===== src/rtl/lsu_pkg.sv =====
// Shared encodings for the data-side load/store unit: funct3 codes, FSM
// state encoding, request record and default memory geometry.
package lsu_pkg;

   localparam int LSU_ADDR_W = 14;
   localparam int NUM_LANES  = 4;

   localparam logic [2:0] F3_B  = 3'b000;
   localparam logic [2:0] F3_H  = 3'b001;
   localparam logic [2:0] F3_W  = 3'b010;
   localparam logic [2:0] F3_BU = 3'b100;
   localparam logic [2:0] F3_HU = 3'b101;

   typedef logic [2:0] lsu_state_t;
   localparam lsu_state_t ST_IDLE   = 3'd0;
   localparam lsu_state_t ST_REQ    = 3'd1;
   localparam lsu_state_t ST_RESP   = 3'd2;
   localparam lsu_state_t ST_FENCE  = 3'd3;
   localparam lsu_state_t ST_FDRAIN = 3'd4;
   localparam lsu_state_t ST_DONE   = 3'd5;

   // Word address is kept outside the record so its width can follow ADDR_W.
   typedef struct packed {
      logic        store;
      logic [2:0]  funct3;
      logic [1:0]  addr_lo;
      logic [31:0] wdata;
   } lsu_req_t;

   // Access size in bytes-log2: 0 byte, 1 halfword, 2 word.
   function automatic logic [1:0] f3_size(input logic [2:0] f3);
      return f3[1:0];
   endfunction

endpackage


===== src/rtl/lsu_align.sv =====
// Byte-lane steering, alignment/legality checks and load extension.
// Purely combinational; fed either the incoming request or the latched one.
module lsu_align
   import lsu_pkg::*;
(
   input  logic [2:0]  funct3,
   input  logic [1:0]  addr_lo,
   input  logic        store,
   input  logic [31:0] wdata,
   input  logic [31:0] rdata,
   output logic [3:0]  ben,
   output logic [31:0] wdata_st,
   output logic [31:0] rdata_ext,
   output logic        misaligned,
   output logic        illegal
);

   logic [1:0]                  size;
   logic [NUM_LANES-1:0][7:0]   wd_lanes;
   logic [31:0]                 rd_sh;

   assign size = f3_size(funct3);

   // Each byte lane picks the store byte that lands on it after replication.
   for (genvar ln = 0; ln < NUM_LANES; ln++) begin : g_lane
      always_comb begin
         case (size)
            2'b00:   wd_lanes[ln] = wdata[7:0];
            2'b01:   wd_lanes[ln] = wdata[(ln % 2)*8 +: 8];
            default: wd_lanes[ln] = wdata[ln*8 +: 8];
         endcase
      end
   end
   assign wdata_st = wd_lanes;

   always_comb begin
      ben = 4'b1111;
      if (store) begin
         case (size)
            2'b00:   ben = 4'b0001 << addr_lo;
            2'b01:   ben = 4'b0011 << {addr_lo[1], 1'b0};
            default: ben = 4'b1111;
         endcase
      end
   end

   always_comb begin
      if (store) illegal = funct3[2] | (funct3[1:0] == 2'b11);
      else       illegal = (funct3[1:0] == 2'b11) | (funct3[2:1] == 2'b11);
   end

   assign misaligned = ((size == 2'b01) & addr_lo[0]) |
                       ((size == 2'b10) & (addr_lo != 2'b00));

   assign rd_sh = rdata >> {addr_lo, 3'b000};

   always_comb begin
      case (funct3)
         F3_B:    rdata_ext = {{24{rd_sh[7]}}, rd_sh[7:0]};
         F3_BU:   rdata_ext = {24'h0, rd_sh[7:0]};
         F3_H:    rdata_ext = {{16{rd_sh[15]}}, rd_sh[15:0]};
         F3_HU:   rdata_ext = {16'h0, rd_sh[15:0]};
         default: rdata_ext = rdata;
      endcase
   end

endmodule


===== src/rtl/dm_lsu.sv =====
// Data-side load/store unit: one RV32I load, store or FENCE.I at a time
// toward main_mem, stalling execute through o_busy until completion.
module dm_lsu
   import lsu_pkg::*;
#(
   parameter int ADDR_W = LSU_ADDR_W
) (
   input  logic              i_clk,
   input  logic              i_rst,
   input  logic              i_valid,
   input  logic              i_load,
   input  logic              i_store,
   input  logic              i_fence_i,
   input  logic [2:0]        i_funct3,
   input  logic [31:0]       i_addr,
   input  logic [31:0]       i_wdata,
   output logic              o_busy,
   output logic              o_done,
   output logic              o_fault,
   output logic [31:0]       o_rdata,
   output logic              o_dm_ren,
   output logic              o_dm_wen,
   output logic [3:0]        o_dm_ben,
   output logic [ADDR_W-1:0] o_dm_addr,
   output logic [31:0]       o_dm_wdata,
   input  logic [31:0]       i_dm_rdata,
   output logic              o_fence_i,
   input  logic              i_ready
);

   lsu_state_t        state;
   lsu_req_t          req_q, src;
   logic [ADDR_W-1:0] waddr_q;
   logic              fault_q, drain_first;
   logic [31:0]       rdata_q;
   logic              accept;

   logic [3:0]        ben;
   logic [31:0]       wdata_st, rdata_ext;
   logic              misaligned, illegal;

   // In IDLE the checker looks at the incoming request so a fault can be
   // reported on the very next cycle; afterwards it sees the latched copy.
   always_comb begin
      src = req_q;
      if (state == ST_IDLE) begin
         src.store   = i_store;
         src.funct3  = i_funct3;
         src.addr_lo = i_addr[1:0];
         src.wdata   = i_wdata;
      end
   end

   lsu_align u_align (
      .funct3     (src.funct3),
      .addr_lo    (src.addr_lo),
      .store      (src.store),
      .wdata      (src.wdata),
      .rdata      (i_dm_rdata),
      .ben        (ben),
      .wdata_st   (wdata_st),
      .rdata_ext  (rdata_ext),
      .misaligned (misaligned),
      .illegal    (illegal)
   );

   assign accept = i_valid & (i_load | i_store | i_fence_i);

   always_ff @(posedge i_clk) begin
      if (i_rst) begin
         state       <= ST_IDLE;
         req_q       <= '0;
         waddr_q     <= '0;
         fault_q     <= 1'b0;
         drain_first <= 1'b0;
         rdata_q     <= '0;
      end else begin
         case (state)
            ST_IDLE: begin
               if (accept) begin
                  req_q   <= src;
                  waddr_q <= i_addr[ADDR_W+1:2];
                  fault_q <= 1'b0;
                  if (i_fence_i) begin
                     state <= ST_FENCE;
                  end else if (misaligned | illegal) begin
                     fault_q <= 1'b1;
                     state   <= ST_DONE;
                  end else begin
                     state <= ST_REQ;
                  end
               end
            end
            ST_REQ: begin
               if (i_ready) state <= req_q.store ? ST_DONE : ST_RESP;
            end
            ST_RESP: begin
               rdata_q <= rdata_ext;
               state   <= ST_DONE;
            end
            ST_FENCE: begin
               drain_first <= 1'b1;
               state       <= ST_FDRAIN;
            end
            // main_mem may still show ready in the cycle right after fence_i.
            ST_FDRAIN: begin
               if (drain_first)  drain_first <= 1'b0;
               else if (i_ready) state       <= ST_DONE;
            end
            ST_DONE: state <= ST_IDLE;
            default: state <= ST_IDLE;
         endcase
      end
   end

   // Everything below decodes the state register, so all outputs are glitch-
   // free registered values and fall to zero the edge after reset.
   assign o_busy     = (state != ST_IDLE);
   assign o_done     = (state == ST_DONE);
   assign o_fault    = o_done & fault_q;
   assign o_rdata    = rdata_q;
   assign o_fence_i  = (state == ST_FENCE);
   assign o_dm_ren   = (state == ST_REQ) & ~req_q.store;
   assign o_dm_wen   = (state == ST_REQ) &  req_q.store;
   assign o_dm_ben   = (state == ST_REQ) ? ben : 4'b0000;
   assign o_dm_addr  = (state == ST_REQ) ? waddr_q : '0;
   assign o_dm_wdata = o_dm_wen ? wdata_st : 32'h0;

endmodule


===== config.mk =====
export PLATFORM = ihp-sg13g2
export DESIGN_NAME = dm_lsu
export DESIGN_NICKNAME = d
export VERILOG_FILES = /design/src/rtl/lsu_pkg.sv /design/src/rtl/lsu_align.sv /design/src/rtl/dm_lsu.sv
export SDC_FILE = /design/constraint.sdc
export NUM_CORES = 1
export LEC_CHECK = 0
export ABC_AREA = 1
export BUFFER_PORTS_ARGS = -buffer_cell sg13g2_buf_4
export CAP_MARGIN = 20
export CORE_MARGIN = 24
export CORE_UTILIZATION = 40
export DETAILED_ROUTE_END_ITERATION = 7
export PLACE_DENSITY_LB_ADDON = 0.05
export SYNTH_ARGS = -nofsm -noshare
export SYNTH_HDL_FRONTEND = slang
export SYNTH_SLANG_ARGS = --single-unit
export TNS_END_PERCENT = 1

===== constraint.sdc =====
create_clock -name i_clk -period 2.4 [get_ports i_clk]
set_clock_uncertainty 0.05 [all_clocks]
set_input_delay 0.12 -clock i_clk [delete_from_list [all_inputs] [get_ports i_clk]]
set_output_delay 0.12 -clock i_clk [all_outputs]
set_load 0.01 [all_outputs]

==> out/qor.yml, run 1 <==
critical_path:
  worst_ep_required_time_ps: 2230
  crit_chain: "nor3_1 > buf_1 > buf_1 > buf_1 > buf_1 > nand2_1 > o21ai_1 > a22oi_1 > a21oi_1 > buf_4"
  critPathMaxFanout: 8
  slowest_stage: "dfrbpq_1"
  endpoint_kind: "output port"
  crit_top_cell: "buf_1"
  crit_arrival_ps: 1930
  start_kind: "register"
  worstSetupPathType: "register to output port"
  cp_slowest_stage_delay_ps: 220
cells_and_area:
  final_common_cell: "buf_4"
  num_antenna_cells: 0
  fillerInstances: 1322
  drive_gt1_frac: 0.205
  syn2layout_area_growth_pct: 46.7
  layout_common_cells: "177 x buf_4, 130 x a21oi_1, 129 x o21ai_1, 112 x nand2_1, 92 x inv_1"
  fin_area_um2: 14100
  nets: 1164
clock_tree:
  h-tree-depth: 4
  root_buffer: "buf_8"
  postCtsSetupRepairBufs: 0
  clockBufferDepth: 2
  worstSkewPairLatency_ps: 300
  cts_num_sinks: 89
  tritoncts: "built"
  clk_pin_slew_ps: 30
  numCtsBuffers: 17
global_route:
  grt_pass1_wl_um: 40600
  antenna_found_initial: 0
  grt_remaining_overflow: 0
  grt_max_degree: 17
  grt_pass1_vias: 5902
  grt_util_all_layers: 0.0863
timing:
  worst_slew_pin_slew_ps: 292
  rsz0062_at_grt: "no"
  fin_ws_ps: 297
  min_period_ps: 2100
  finalCritPeriodShare: 0.876
  hold_viol: 0
  drv_fanout: 1
  timing.hold.ws_ps: 13.0
  fin_tns_setup_ps: 0
  setup_viol: 0
  fmax_mhz: 476
  max_slew_margin: 0.883
  drv_slew: 0
outcome:
  status: "complete, but fails checks"
  violations: "max-fanout violations"
floorplan:
  initial_utilization: 0.411
  tap-cell-count: 0
  fp.coreArea_um2: 23400
  ios: 194
  die_x_um: 203
  rows: 40
  fp.dieArea_um2: 41300
  die_h_um: 203
power_and_ir_drop:
  p_leak_nw: 675
  pwr_density_cell_nw_per_um2: 504
  peakVddDrop_v: 0.00855
placement:
  place_ws_ps: 479
  dpl_cell_area_um2: 12900
  io_buffers: 177
  dp_hpwl_um: 22600
  place_congestion: 0.550
detailed_routing:
  wl_per_cell_um: 25.1
  dr.pass1.iters: 4
  drc: 0
  num_vias: 5713
  drt-total-wl_um: 26700
  drt_iter0_markers: 311
  antenna_left: 0
  via_per_inst: 5.37
min_path:
  hold_class: "input pin to register"
yosys:
  avgSynthCellArea_um2: 13.2
  synth_area_um2: 9640
  synth_seq_cells: 89
  synth-seq-area-share: 0.452
  syn_inst: 729
  synth_cell_types: 25
  ys.warnings.count: 1
run:
  cap_violations: 0
power breakdown:
part           internal (mW)  switching [mW]
clock network           1.01           0.470
registers               2.59           0.115
logic                   1.01            1.94
flip-flops by register name, summed over array words and instances, names as in the netlist:
name	cells
fault_q	1
state	3
req_q	38
o_rdata	32
drain_first	1
waddr_q	14
cell type report:
type | instances | area [um^2] | area share
clock inverters | 7 | 38.1 | 0.00269
repair buffers | 278 | 3530 | 0.250
inverters | 87 | 477 | 0.0337
multi-input cells | 496 | 4340 | 0.307
clock buffers | 17 | 749 | 0.0530
tie cells | 89 | 646 | 0.0457
flip-flops and latches | 89 | 4360 | 0.308
through the flow:
step	power, mW	cells	utilization
2_1_floorplan	4.57	817	-
3_3_place_gp	5.57	1014	0.552
3_5_place_dp	5.63	1014	0.552
4_1_cts	7.16	1063	0.603
5_1_grt	7.59	1063	0.603
6_report	7.12	1063	0.603
final timing paths:
check / slack (ps) / from / cells past startpoint / end
max: 300 / state[2] / 10 / o_dm_wdata[27]
min: 10 / i_dm_rdata[23] / 3 / o_rdata[23]
max reg2reg: 450 / state[2] / 11 / o_rdata[11]
min reg2reg: 240 / waddr_q[3] / 2 / waddr_q[3]
synthesized netlist by cell type, drive strengths merged:
library cell,count,area (um^2)
a21oi,140,1320
o21ai,129,1170
nand2,119,889
dfrbpq,89,4360
inv,87,477
buf,56,457
nor2,56,414
a22oi,23,250
nand3,10,90.7
nor3,6,54.4
a21o,4,50.8
nor2b,3,27.2
nor4,2,21.8
a221oi,1,14.5
and2,1,9.07
and3,1,12.7
nand2b,1,9.07
tiehi,1,7.26
layer usage:
layer	track usage	vias up	wire (um)
Metal1	-	3064	-
Metal2	0.215	2536	14300
Metal3	0.138	113	11900
Metal4	0	0	526
Metal5	0	-	0
worst max-delay path, delay by kind of cell (launching register included):
kind / cells / cell delay [ps]
AOI/OAI and AO/OA: 3 / 300
buffers and inverters: 5 / 830
DFF: 1 / 220
and+or+nand+nor: 2 / 280
cells by family (layout without fill, tap and decap cells):
group / count (synthesis) / count (layout) / share of synthesized area
AOI/OAI and AO/OA: 297 / 297 / 0.291
DFF: 89 / 89 / 0.452
other: 1 / 89 / 0.000753
and+or+nand+nor: 199 / 199 / 0.158
buffers and inverters: 143 / 389 / 0.0969
repair_timing:
action                                  4_1_cts  5_1_grt
gates resized for setup                       0        0
hold buffers                                 25        0
hold endpoints to repair                     29        0
endpoints found under the setup margin        0        0
Note: power is estimated with default switching activity, not from simulation.
==> run 2: changes to the inputs <==
Settings changed: CORE_UTILIZATION 40 to 55, GPL_TIMING_DRIVEN from default to 0.
==> run 2 against run 1 <==
Effect of this change: the flow still finishes with violations (max-fanout violations); maximum frequency decreased by 5.1%; first-iteration DRC count increased by 53%; final area increased by 1.5%; sequential share of layout area decreased by 0.45 points; sequential cell count unchanged; die area decreased by 21%; largest power group unchanged; core utilization increased by 24 points; critical path depth increased by 5; combinational power increased by 15%; wire length increased by 16%; register-to-register slack got worse by 90 ps.
==> out/qor.yml, run 2 (same netlist as run 1, synthesis figures left out) <==
cells_and_area:
  num_antenna_cells: 0  # unchanged
  fin_area_um2: 14400  # was 14100 um^2
  largest_reg_flops: 38  # unchanged
  top_register: "req_q"  # unchanged
  final_common_cell: "buf_4"  # unchanged
  layout_common_cells: "182 x buf_4, 130 x a21oi_1, 129 x o21ai_1, 112 x nand2_1, 94 x buf_1"  # was 177 x buf_4, 130 x a21oi_1, 129 x o21ai_1, 112 x nand2_1, 92 x inv_1
  drive_gt1_frac: 0.209  # was 0.205
  nets: 1213  # was 1164
  syn2layout_area_growth_pct: 48.9  # was 46.7%
timing:
  setup_viol: 0  # unchanged
  hold_viol: 0  # unchanged
  rsz0062_at_grt: "no"  # unchanged
  timing.hold.ws_ps: 20.5  # was 13.0 ps
  drv_slew: 0  # unchanged
  drv_fanout: 1  # unchanged
  min_period_ps: 2220  # was 2100 ps
  worst_slew_pin_slew_ps: 292  # about the same
  fin_tns_setup_ps: 0  # unchanged
  fmax_mhz: 451  # was 476 MHz
  finalCritPeriodShare: 0.924  # was 0.876
  max_slew_margin: 0.883  # about the same
detailed_routing:
  wl_per_cell_um: 27.7  # was 25.1 um
  dr.pass1.iters: 6  # was 4
  drt_iter0_markers: 475  # was 311
  num_vias: 6519  # was 5713
  via_per_inst: 5.86  # was 5.37
  antenna_left: 0  # unchanged
  drt-total-wl_um: 30800  # was 26700 um
  drc: 0  # unchanged
clock_tree:
  root_buffer: "buf_4"  # was buf_8
  clockBufferDepth: 2  # unchanged
  tritoncts: "built"  # unchanged
  worstSkewPairLatency_ps: 340  # was 300 ps
  cts_num_sinks: 89  # unchanged
  clk_pin_slew_ps: 40  # was 30 ps
  h-tree-depth: 4  # unchanged
  numCtsBuffers: 17  # unchanged
critical_path:
  r2r_start: "state[0]"  # was state[2]
  r2r-end: "o_rdata[17]"  # was o_rdata[11]
  worst_ep_required_time_ps: 2230  # about the same
  critPathMaxFanout: 8  # unchanged
  worstSetupPathType: "register to output port"  # unchanged
  crit_arrival_ps: 2050  # was 1930 ps
  rr_worst_depth: 17  # was 11
  endpoint_kind: "output port"  # unchanged
  start_kind: "register"  # unchanged
  r2r_setup_slack_ps: 360  # was 450 ps
placement:
  io_buffers: 176  # was 177
  place_congestion: 0.536  # was 0.550
  dpl_cell_area_um2: 13200  # was 12900 um^2
  dp_hpwl_um: 23800  # was 22600 um
power_and_ir_drop:
  p_sw_frac: 0.387  # was 0.354
  p_seq_frac: 0.385  # was 0.379
  intPower_mw: 4.29  # was 4.60 mW
  p_sw_mw: 2.72  # was 2.52 mW
  combPwrFrac: 0.483  # was 0.413
  pwr_density_cell_nw_per_um2: 488  # was 504 nW/um^2
  peakVddDrop_v: 0.00879  # was 0.00855 V
  p_leak_nw: 282  # was 675 nW
  p_clk_frac: 0.132  # was 0.207
min_path:
  hp-start: "i_dm_rdata[12]"  # was i_dm_rdata[23]
  hold_class: "input pin to register"  # unchanged
  holdPathEnd: "o_rdata[4]"  # was o_rdata[23]
  hold_path_depth: 4  # was 3
floorplan:
  fp.dieArea_um2: 32500  # was 41300 um^2
  tap-cell-count: 0  # unchanged
  initial_utilization: 0.568  # was 0.411
  ios: 194  # unchanged
  die_x_um: 180  # was 203 um
  fp.coreArea_um2: 17000  # was 23400 um^2
  rows: 34  # was 40
  die_h_um: 180  # was 203 um
global_route:
  grt_util_all_layers: 0.125  # was 0.0863
  grt_max_degree: 17  # unchanged
  grt_pass1_wl_um: 46500  # was 40600 um
  grt_pass1_vias: 6368  # was 5902
  antenna_found_initial: 0  # unchanged
  grt_remaining_overflow: 0  # unchanged
outcome:
  status: "complete, but fails checks"  # unchanged
  violations: "max-fanout violations"  # unchanged
run:
  cap_violations: 0  # unchanged
==> run 2: cell count changes in the layout (fill, tap and decap cells not counted) <==
cell           previous run  this run
buf_4                   177       182
buf_8                     1        18
inv_1                    92        91
buf_16                   16         0
dlygate4sd3_1            25        40
buf_2                     3        10
buf_1                    73        94
inv_2                     2         3
==> run 2: repair_timing <==
action                                 CTS  global route
gates resized for setup                  4             9
setup buffers                            0             3
pin swaps                                0             1
setup endpoints to repair               14            14
hold buffers                            39             1
endpoints found under the hold margin   41             1
==> run 2: metrics by stage <==
| step | power [mW] | setup slack (ps) | util | instances |
|---|---|---|---|---|
| after detailed placement | 5.87 | 214 | 0.779 | 1045 |
| after global routing | 7.43 | 37.8 | 0.846 | 1112 |
| after floorplan | 4.57 | 962 | - | 817 |
| after CTS | 6.84 | 16.0 | 0.842 | 1108 |
| after global placement | 5.59 | 601 | 0.756 | 993 |
| final | 7.01 | 184 | 0.846 | 1112 |
==> run 2: how the worst max path moves through the flow <==
stage               startpoint              to  slack, ps  cells past startpoint
finish                state[0]  o_dm_wdata[28]        180                     15
global route          state[0]  o_dm_wdata[18]         40                     15
CTS                   state[0]  o_dm_wdata[27]         20                     15
detailed placement    state[0]  o_dm_wdata[28]        210                     15
global placement      state[0]  o_dm_wdata[22]        600                     12
floorplan             state[2]     o_rdata[16]        960                     12
==> run 2: power by group through the flow <==
stage | sequential [mW] | clock [mW] | combinational, mW
CTS | 2.69 | 0.914 | 3.24
detailed placement | 2.71 | 0 | 3.15
floorplan | 2.71 | 0 | 1.86
global placement | 2.70 | 0 | 2.89
global route | 2.72 | 0.985 | 3.72
finish | 2.70 | 0.924 | 3.39
==> run 2: routing by layer <==
metal   vias to the layer above  wire length [um]  track usage
Metal1                     3174                 -            -
Metal4                        4              2510      0.00824
Metal5                        -                20            0
Metal2                     3006             15700        0.328
Metal3                      335             12600        0.183
==> run 2: cell type report <==
cell class	count	area [um^2]
repair buffers	271	3640
clock buffers	17	392
plain buffers	56	461
inverters	87	479
fillers	672	2610
clock inverters	7	38.1
flip-flops and latches	89	4360
multi-input cells	496	4340
tie cells	89	646
==> run 2: worst max-delay path: stages, from the launching register on <==
cell,delay (ps)
dfrbpq_1,220
nor2_2,120
nand2_2,90
buf_8,90
buf_2,110
nand2b_1,50
o21ai_1,60
buf_2,100
inv_2,80
buf_2,120
buf_4,130
buf_2,110
buf_4,120
a22oi_1,90
a21oi_1,100
buf_4,120
==> run 3: changes to the inputs <==
Settings changed: CTS_BUF_LIST from default to sg13g2_buf_16.
Clock period 2.4 ns to 2.6 ns, I/O delays scaled along.
==> run 3 against run 2 <==
Effect of this change: the flow still finishes with violations (max-fanout violations); final cell count fell by 3.9%; critical endpoint is now o_dm_wdata[23]; first-iteration DRC count rose by 1.1%; sequential power fell by 7.8%; sequential share of layout area rose by 0.72 points.
==> out/qor.yml, run 3 (same netlist as run 1, synthesis figures left out) <==
outcome:
  status: "complete, but fails checks"  # unchanged
  violations: "max-fanout violations"  # unchanged
floorplan:
  fp.dieArea_um2: 32500  # unchanged
  fp.coreArea_um2: 17000  # unchanged
  initial_utilization: 0.568  # unchanged
  ios: 194  # unchanged
  die_h_um: 180  # unchanged
  rows: 34  # unchanged
  die_x_um: 180  # unchanged
  tap-cell-count: 0  # unchanged
clock_tree:
  worstSkewPairLatency_ps: 210  # was 340 ps
  cts_num_sinks: 89  # unchanged
  clk_pin_slew_ps: 20  # was 40 ps
  tritoncts: "built"  # unchanged
  cts-hold-fix-buffers: 0  # was 39
  h-tree-depth: 4  # unchanged
  postCtsSetupRepairBufs: 0  # unchanged
  numCtsBuffers: 17  # unchanged
  clockBufferDepth: 2  # unchanged
  root_buffer: "buf_16"  # was buf_4
critical_path:
  r2r_start: "state[1]"  # was state[0]
  start_kind: "register"  # unchanged
  endpoint_kind: "output port"  # unchanged
  rr_worst_depth: 17  # unchanged
  crit_arrival_ps: 2220  # was 2050 ps
  worst_ep_required_time_ps: 2420  # was 2230 ps
  r2r-end: "o_rdata[17]"  # unchanged
  critPathMaxFanout: 8  # unchanged
  worstSetupPathType: "register to output port"  # unchanged
  r2r_setup_slack_ps: 450  # was 360 ps
power_and_ir_drop:
  pwr_density_cell_nw_per_um2: 492  # was 488 nW/um^2
  p_seq_frac: 0.361  # was 0.385
  p_clk_frac: 0.202  # was 0.132
  peakVddDrop_v: 0.00903  # was 0.00879 V
  p_sw_frac: 0.367  # was 0.387
  p_leak_nw: 296  # was 282 nW
  p_sw_mw: 2.53  # was 2.72 mW
  intPower_mw: 4.36  # was 4.29 mW
  combPwrFrac: 0.437  # was 0.483
min_path:
  hold_path_depth: 3  # was 4
  holdPathEnd: "waddr_q[4]"  # was o_rdata[4]
  hp-start: "i_addr[6]"  # was i_dm_rdata[12]
  hold_class: "input pin to register"  # unchanged
cells_and_area:
  largest_reg_flops: 38  # unchanged
  syn2layout_area_growth_pct: 45.5  # was 48.9%
  nets: 1170  # was 1213
  layout_common_cells: "177 x buf_4, 130 x a21oi_1, 129 x o21ai_1, 112 x nand2_1, 98 x buf_1"  # was 182 x buf_4, 130 x a21oi_1, 129 x o21ai_1, 112 x nand2_1, 94 x buf_1
  fillerInstances: 707  # was 672
  seq_area_um2: 4360  # unchanged
  final_common_cell: "buf_4"  # unchanged
  multi_input_area_um2: 4340  # unchanged
  drive_gt1_frac: 0.210  # was 0.209
  top_register: "req_q"  # unchanged
  num_antenna_cells: 0  # unchanged
timing:
  fmax_mhz: 417
  fin_tns_setup_ps: 0  # unchanged
  hold_viol: 0  # unchanged
  setup_viol: 0  # unchanged
  worst_slew_pin_slew_ps: 305  # was 292 ps
  drv_slew: 0  # unchanged
  rsz0062_at_grt: "no"  # unchanged
  fin_ws_ps: 204  # was 184 ps
  drv_fanout: 1  # unchanged
  max_slew_margin: 0.878  # was 0.883
  finalCritPeriodShare: 0.921
  min_period_ps: 2400
global_route:
  grt_util_all_layers: 0.120  # was 0.125
  antenna_found_initial: 0  # unchanged
  grt_remaining_overflow: 0  # unchanged
  grt_max_degree: 17  # unchanged
  grt_pass1_wl_um: 44300  # was 46500 um
  grt_pass1_vias: 6154  # was 6368
placement:
  io_buffers: 176  # unchanged
  place_ws_ps: 404  # was 214 ps
  dp_hpwl_um: 23800  # unchanged
  place_congestion: 0.536  # unchanged
run:
  cap_violations: 0  # unchanged
detailed_routing:
  drt_iter0_markers: 480  # was 475
  wl_per_cell_um: 27.3  # was 27.7 um
  drc: 0  # unchanged
  dr.pass1.iters: 4  # was 6
  via_per_inst: 5.81  # was 5.86
  antenna_left: 0  # unchanged
  drt-total-wl_um: 29200  # was 30800 um
  num_vias: 6213  # was 6519
## run 3: cell types whose count changed in the layout (fill, tap and decap cells not counted), sizes merged
| cell | change |
|---|---|
| buf | -3 |
| dlygate4sd3 | -40 |
## run 3: metrics by stage
stage / util / hold slack, ps / instance area, um^2 / std cells / power [mW]
floorplan: - / 207 / 10300 / 817 / 4.22
global placement: 0.756 / 229 / 12800 / 993 / 5.16
detailed placement: 0.779 / 232 / 13200 / 1045 / 5.41
CTS: 0.826 / 49.2 / 14000 / 1069 / 6.85
global route: 0.827 / 48.7 / 14000 / 1069 / 7.28
finish: 0.827 / 64.5 / 14000 / 1069 / 6.90
## run 3: worst max path at each step
stage / cells past startpoint / from / slack [ps] / endpoint
2_1_floorplan: 12 / state[2] / 1160 / o_rdata[16]
3_3_place_gp: 12 / state[0] / 790 / o_dm_wdata[22]
3_5_place_dp: 15 / state[0] / 400 / o_dm_wdata[28]
4_1_cts: 15 / state[0] / 160 / o_dm_wdata[27]
5_1_grt: 13 / state[0] / 40 / o_dm_wdata[23]
6_report: 13 / state[0] / 200 / o_dm_wdata[23]
## run 3: cell type report
type	instances	share of cell area
Buffer	56	0.0326
Inverter	87	0.0340
Timing Repair Buffer	228	0.209
Clock inverter	7	0.00272
Clock buffer	17	0.0550
Multi-Input combinational cell	496	0.309
Sequential cell	89	0.311
Tie cell	89	0.0461
## run 3: layer usage
layer	up-vias	wire [um]	global-route usage
Metal1	3080	-	-
Metal2	2813	15200	0.316
Metal3	318	12100	0.176
Metal4	2	1880	0.00230
Metal5	-	44	0
## run 3: timing repair
| item | 4_1_cts | 5_1_grt |
|---|---|---|
| endpoints found under the hold margin | 0 | 0 |
| resized for setup | 0 | 1 |
| endpoints found under the setup margin | 0 | 2 |
## run 3: power groups by stage
stage	combinational (mW)	sequential, mW	clock (mW)
finish	3.02	2.49	1.39
detailed placement	2.91	2.50	0
global route	3.32	2.51	1.45
floorplan	1.71	2.50	0
CTS	2.96	2.49	1.40
global placement	2.67	2.49	0
## run 3: worst max-delay path, cell delays in order, from the launching register on
cell and delay (ps):
dfrbpq_1 210, nor2_2 140, nand2_2 100, buf_8 100, buf_1 130, o21ai_1 120
buf_2 120, buf_1 120, buf_1 170, buf_1 150, buf_1 230, o21ai_1 120
a21oi_1 150, buf_4 140
